File: config.mk
export PLATFORM = asap7
export DESIGN_NAME = muxnway_rr
export DESIGN_NICKNAME = d
export VERILOG_FILES = /design/src/rtl/muxnway_rr.sv
export SDC_FILE = /design/constraint.sdc
export NUM_CORES = 1
export LEC_CHECK = 0
export BUFFER_PORTS_ARGS = -buffer_cell BUFx2_ASAP7_75t_R
export CELL_PAD_IN_SITES_DETAIL_PLACEMENT = 0
export CELL_PAD_IN_SITES_GLOBAL_PLACEMENT = 2
export CORE_UTILIZATION = 31
export CORNER = TC
export DETAILED_ROUTE_END_ITERATION = 10
export PLACE_DENSITY = 0.85
export SYNTH_ARGS = -nofsm -noshare
export SYNTH_HDL_FRONTEND = slang
export SYNTH_SLANG_ARGS = --single-unit
File: constraint.sdc
# times in ps, capacitances in fF
create_clock -name clk -period 530 [get_ports clk]
set_clock_uncertainty 15 [all_clocks]
set_input_delay 79.5 -clock clk [delete_from_list [all_inputs] [get_ports clk]]
set_output_delay 79.5 -clock clk [all_outputs]
set_load 5 [all_outputs]
File: src/rtl/muxnway_rr.sv
// N-way valid/ready merge onto one registered output channel.
// Source is chosen by an explicit select (mode 0) or a round-robin arbiter (mode 1).
module muxnway_rr #(
    parameter int WIDTH = 16,
    parameter int N     = 8,
    localparam int SELW = $clog2(N)
) (
    input  logic               clk,
    input  logic               rst_n,
    input  logic [N*WIDTH-1:0] in_data,
    input  logic [N-1:0]       in_valid,
    output logic [N-1:0]       in_ready,
    input  logic               mode,
    input  logic [SELW-1:0]    sel,
    output logic [WIDTH-1:0]   out_data,
    output logic [SELW-1:0]    out_chan,
    output logic               out_valid,
    input  logic               out_ready
);

    logic [SELW-1:0]  ptr;
    logic [SELW-1:0]  ptr_next;
    logic             load;
    logic [N-1:0]     grant;
    logic             gnt_any;
    logic [SELW-1:0]  gnt_idx;
    logic [WIDTH-1:0] chan_data [N];

    for (genvar k = 0; k < N; k++) begin : g_unpack
        assign chan_data[k] = in_data[k*WIDTH +: WIDTH];
    end

    // Output register accepts a new word when empty or being drained this cycle.
    assign load = !out_valid || out_ready;

    always_comb begin
        int idx;
        grant   = '0;
        gnt_any = 1'b0;
        gnt_idx = '0;
        idx     = 0;
        if (!mode) begin
            for (int k = 0; k < N; k++) begin
                if (sel == SELW'(k) && in_valid[k]) begin
                    grant[k] = 1'b1;
                    gnt_any  = 1'b1;
                    gnt_idx  = SELW'(k);
                end
            end
        end else begin
            // Rotating scan starting at ptr; first valid channel wins.
            for (int i = 0; i < N; i++) begin
                idx = int'(ptr) + i;
                if (idx >= N) begin
                    idx = idx - N;
                end
                if (!gnt_any && in_valid[idx]) begin
                    grant[idx] = 1'b1;
                    gnt_any    = 1'b1;
                    gnt_idx    = SELW'(idx);
                end
            end
        end
    end

    assign ptr_next = (gnt_idx == SELW'(N-1)) ? '0 : gnt_idx + 1'b1;
    assign in_ready = rst_n ? (grant & {N{load}}) : '0;

    always_ff @(posedge clk or negedge rst_n) begin
        if (!rst_n) begin
            out_data  <= '0;
            out_chan  <= '0;
            out_valid <= 1'b0;
        end else if (load) begin
            if (gnt_any) begin
                out_data  <= chan_data[gnt_idx];
                out_chan  <= gnt_idx;
                out_valid <= 1'b1;
            end else begin
                out_valid <= 1'b0;
            end
        end
    end

    // Pointer advances only on an actual round-robin transfer.
    always_ff @(posedge clk or negedge rst_n) begin
        if (!rst_n) begin
            ptr <= '0;
        end else if (load && gnt_any && mode) begin
            ptr <= ptr_next;
        end
    end

endmodule

==> run_summary.xml <==
<?xml version="1.0" encoding="UTF-8"?>
<metrics>
  <group name="outcome">
    <metric name="result_of_the_run" unit="">finished with violations</metric>
    <metric name="violations_in_the_final_reports" unit="">negative setup slack</metric>
  </group>
  <group name="die">
    <metric name="coreArea" unit="sq um">186</metric>
    <metric name="ios" unit="">171</metric>
    <metric name="floorplan.die_area" unit="sq um">250</metric>
    <metric name="chipHeight" unit="microns">15.8</metric>
    <metric name="initial_utilization" unit="%">31.8</metric>
    <metric name="num_rows" unit="">50</metric>
    <metric name="dieWidth" unit="microns">15.8</metric>
  </group>
  <group name="critical_path">
    <metric name="worst_path_max_delay_cell" unit="">DFFASRHQNx1_ASAP7_75t_R</metric>
    <metric name="worstSetupStartpointType" unit="">register</metric>
    <metric name="reg2reg_depth" unit="">14</metric>
    <metric name="worstPathMaxFanout" unit="">6</metric>
    <metric name="crit_buf_inv" unit="">4</metric>
    <metric name="cp-end-kind" unit="">primary output</metric>
    <metric name="slowest_delay" unit="ps">62</metric>
    <metric name="worstPathRequired" unit="ps">436</metric>
    <metric name="setup.worst_path.class" unit="">register to primary output</metric>
    <metric name="critical_path_arrival" unit="ps">484</metric>
    <metric name="critical_path_s_top_delay_family" unit="">compound AO/OA/AOI/OAI gates</metric>
    <metric name="worstSetupPathDepth" unit="">13</metric>
    <metric name="cp_cell_sequence" unit="">BUFx3 -&gt; BUFx6f -&gt; NAND2x1 -&gt; OA211x2 -&gt; OR3x1 -&gt; BUFx6f -&gt; AND4x2 -&gt; AND3x4 -&gt; AO221x1 -&gt; AO221x1 -&gt; AO221x1 -&gt; OA211x2 -&gt; BUFx6f</metric>
  </group>
  <group name="final_layout">
    <metric name="fin_nets" unit="">850</metric>
    <metric name="antenna-diode-count" unit="">0</metric>
    <metric name="fillers" unit="">946</metric>
    <metric name="post_route_cells_drive_above_1_share" unit="%">52.5</metric>
    <metric name="final_cell_mix" unit="">163 x BUFx2_ASAP7_75t_R, 86 x AND3x1_ASAP7_75t_R, 50 x AO21x1_ASAP7_75t_R</metric>
    <metric name="most_frequent_standard_cell_in_the_layout_excluding_fill_and_tap_cells" unit="">BUFx2_ASAP7_75t_R</metric>
    <metric name="final_area" unit="sq um">78.2</metric>
    <metric name="synthToLayoutAreaGrowth" unit="%">32.3</metric>
  </group>
  <group name="cts">
    <metric name="clock_tree.root_cell" unit="">BUFx4_ASAP7_75t_R</metric>
    <metric name="clock_transition_time_at_the_flip_flop_clock_pins_of_the_worst_setup_and_hold_paths" unit="ps">25</metric>
    <metric name="cts_inserted_buffers" unit="">3</metric>
    <metric name="clock_latency" unit="ps">54</metric>
    <metric name="cts.sink_count" unit="">23</metric>
    <metric name="cts_tree" unit="">done</metric>
    <metric name="clk_path_buf_depth" unit="">2</metric>
    <metric name="ctsHtreeMaxLevel" unit="">1</metric>
  </group>
  <group name="routing">
    <metric name="m4_wirelength_from_detailed_routing" unit="microns">235</metric>
    <metric name="top_layer_used" unit="">M5</metric>
    <metric name="drt-vias-per-instance" unit="">8.00</metric>
    <metric name="wl_m3" unit="microns">952</metric>
    <metric name="vias_post_dr" unit="">6450</metric>
    <metric name="routedWlPerCell" unit="microns">2.58</metric>
    <metric name="wl_m2" unit="microns">702</metric>
    <metric name="drt_iter0_drc" unit="">228</metric>
    <metric name="route.antenna.remaining_nets" unit="">0</metric>
    <metric name="drt-pass1-iter-count" unit="">4</metric>
    <metric name="drt_drc_violations_left" unit="">0</metric>
    <metric name="drt_wl_total" unit="microns">2080</metric>
  </group>
  <group name="timing">
    <metric name="maxSlewHeadroom" unit="%">62.1</metric>
    <metric name="timing.final.crit_share" unit="%">109</metric>
    <metric name="maxSlewViolCount" unit="">0</metric>
    <metric name="hold_viol_final" unit="">0</metric>
    <metric name="timing.fmax" unit="MHz">1730</metric>
    <metric name="layout_setup_ws" unit="ps">-48.7</metric>
    <metric name="max_slew.worst_pin.slew" unit="ps">121</metric>
    <metric name="finalSetupViolations" unit="">8</metric>
    <metric name="unrepaired_setup_endpoints_after_global_routing" unit="">yes</metric>
    <metric name="finalWorstPathRequiredPeriod" unit="ps">579</metric>
  </group>
  <group name="synth">
    <metric name="synthDistinctLibCells" unit="">41</metric>
    <metric name="ys_top_cells_by_area" unit="">DFFASRHQNx1_ASAP7_75t_R 15%, AND3x1_ASAP7_75t_R 13%, OA22x2_ASAP7_75t_R 8.1%</metric>
    <metric name="synth_sequential_area_ratio" unit="%">14.8</metric>
    <metric name="synth_top_area_share" unit="%">14.8</metric>
    <metric name="post-synth-top-area-cell" unit="">DFFASRHQNx1_ASAP7_75t_R</metric>
    <metric name="yosysWarnings" unit="">1</metric>
    <metric name="syn_area_per_cell" unit="sq um">0.118</metric>
    <metric name="synthesis.area" unit="sq um">59.1</metric>
    <metric name="synthesis.instances" unit="">499</metric>
    <metric name="synth_register_bits" unit="">23</metric>
  </group>
  <group name="global_route">
    <metric name="first_global_vias" unit="">5875</metric>
    <metric name="grt_pass1_wl" unit="microns">3030</metric>
    <metric name="grt_start_max_net_pins" unit="">66</metric>
    <metric name="globalRouteOverflowTotal" unit="">0</metric>
    <metric name="grt.total_usage" unit="%">9.44</metric>
  </group>
  <group name="place">
    <metric name="half_perimeter_wire_length_after_placement" unit="microns">1570</metric>
    <metric name="dpl_cell_area" unit="sq um">73.6</metric>
    <metric name="placement.setup.worst_slack" unit="ps">1.78</metric>
    <metric name="finalWeightedCongestion" unit="">0.618</metric>
    <metric name="port-buffer-count" unit="">170</metric>
  </group>
  <group name="worst_hold_path">
    <metric name="hold_path_class" unit="">input port to asynchronous set/reset pin</metric>
  </group>
  <group name="power">
    <metric name="p_leak" unit="nW">61.3</metric>
    <metric name="power_density" unit="nW/um^2">14800</metric>
    <metric name="power.ir.vdd_worst" unit="mV">3.54</metric>
  </group>
  <group name="run">
    <metric name="cap_viol_max_count" unit="">0</metric>
  </group>
</metrics>
## metal layers
layer / GRT usage [%] / vias up
M1: - / 2342
M4: 2.75 / 145
M6: 0 / 0
M2: 20.4 / 3429
M3: 18.7 / 534
M7: 0 / -
M5: 4.20 / 0
## area by class of cell
| cell class | count | area (sq um) | share of cell area, % |
|---|---|---|---|
| multi-input cells | 393 | 44.1 | 56.4 |
| flip-flops and latches | 23 | 8.72 | 11.2 |
| inverters | 36 | 1.66 | 2.13 |
| clock buffers | 4 | 0.510 | 0.653 |
| well taps | 100 | 2.92 | 3.73 |
| repair buffers | 227 | 19.3 | 24.7 |
| tie cells | 23 | 1.01 | 1.29 |
## synthesized netlist by cell type
library cell,n
AOI211x1_ASAP7_75t_R,2
OA211x2_ASAP7_75t_R,19
AND2x2_ASAP7_75t_R,22
BUFx12f_ASAP7_75t_R,3
OR4x1_ASAP7_75t_R,3
BUFx3_ASAP7_75t_R,2
OA31x2_ASAP7_75t_R,2
BUFx2_ASAP7_75t_R,28
OA222x2_ASAP7_75t_R,16
NAND2x1_ASAP7_75t_R,19
OAI21x1_ASAP7_75t_R,2
XOR2x2_ASAP7_75t_R,2
INVx2_ASAP7_75t_R,1
AO211x2_ASAP7_75t_R,1
AND2x4_ASAP7_75t_R,2
AO22x1_ASAP7_75t_R,33
AND3x1_ASAP7_75t_R,88
NOR3x1_ASAP7_75t_R,5
OR3x2_ASAP7_75t_R,5
AO32x1_ASAP7_75t_R,8
OR5x1_ASAP7_75t_R,1
AO31x2_ASAP7_75t_R,1
AO221x1_ASAP7_75t_R,19
TIEHIx1_ASAP7_75t_R,1
XNOR2x2_ASAP7_75t_R,4
AND5x2_ASAP7_75t_R,1
AO21x1_ASAP7_75t_R,50
AOI21x1_ASAP7_75t_R,2
OR3x1_ASAP7_75t_R,15
AND4x2_ASAP7_75t_R,4
XNOR2x1_ASAP7_75t_R,1
DFFASRHQNx1_ASAP7_75t_R,23
AND4x1_ASAP7_75t_R,6
BUFx6f_ASAP7_75t_R,14
OA21x2_ASAP7_75t_R,12
OA22x2_ASAP7_75t_R,33
OR2x2_ASAP7_75t_R,5
NOR2x1_ASAP7_75t_R,7
INVx3_ASAP7_75t_R,1
INVx1_ASAP7_75t_R,34
NAND2x2_ASAP7_75t_R,2
## state kept, by name (all words and copies together) (netlist names)
signal     cells
ptr            3
out_valid      1
out_data      16
out_chan       3
## cell families (layout without fill, tap and decap cells)
| family | Yosys count | in the layout | synth area share (%) |
|---|---|---|---|
| flip-flops | 23 | 23 | 14.8 |
| buffers and inverters | 83 | 267 | 11.3 |
| AND/OR/NAND/NOR | 185 | 186 | 29.3 |
| XOR/XNOR | 7 | 7 | 1.92 |
| AO/OA/AOI/OAI | 200 | 200 | 42.6 |
| other | 1 | 23 | 0.0740 |
## metrics by stage
step           setup TNS [ps]  power (mW)  util [%]  hold WS, ps  std cells
2_1_floorplan               0       0.905         -         43.3        521
3_3_place_gp                0        1.01      39.6         53.0        778
3_5_place_dp                0        1.01      39.6         53.3        778
4_1_cts                  -233        1.13      41.7         20.7        803
5_1_grt                  -364        1.19      42.1         21.4        806
6_report                 -277        1.16      42.1         20.2        806
## power by group
part           switching, mW  total [mW]  internal [mW]
clock network         0.0165      0.0347         0.0182
registers            0.00940      0.0997         0.0903
logic                  0.512        1.02          0.513
## final timing paths
check                           startpoint           end  slack (ps)
worst max-delay path                ptr[1]   in_ready[0]         -49
min in group clk                 out_ready     out_valid          22
worst min register to register   out_valid     out_valid          53
worst min-delay path                 rst_n   out_data[8]          20
worst max register to register      ptr[1]  out_data[10]          11
max in group asynchronous            rst_n        ptr[2]         447
## repair_timing
item	4_1_cts	5_1_grt
setup buffers	17	1
pin swaps	32	9
endpoints found under the setup margin	8	24
hold buffers	0	0
cloned	4	2
resized for setup	39	14
hold endpoints to repair	0	0
Power figures use the tool's default switching activity.
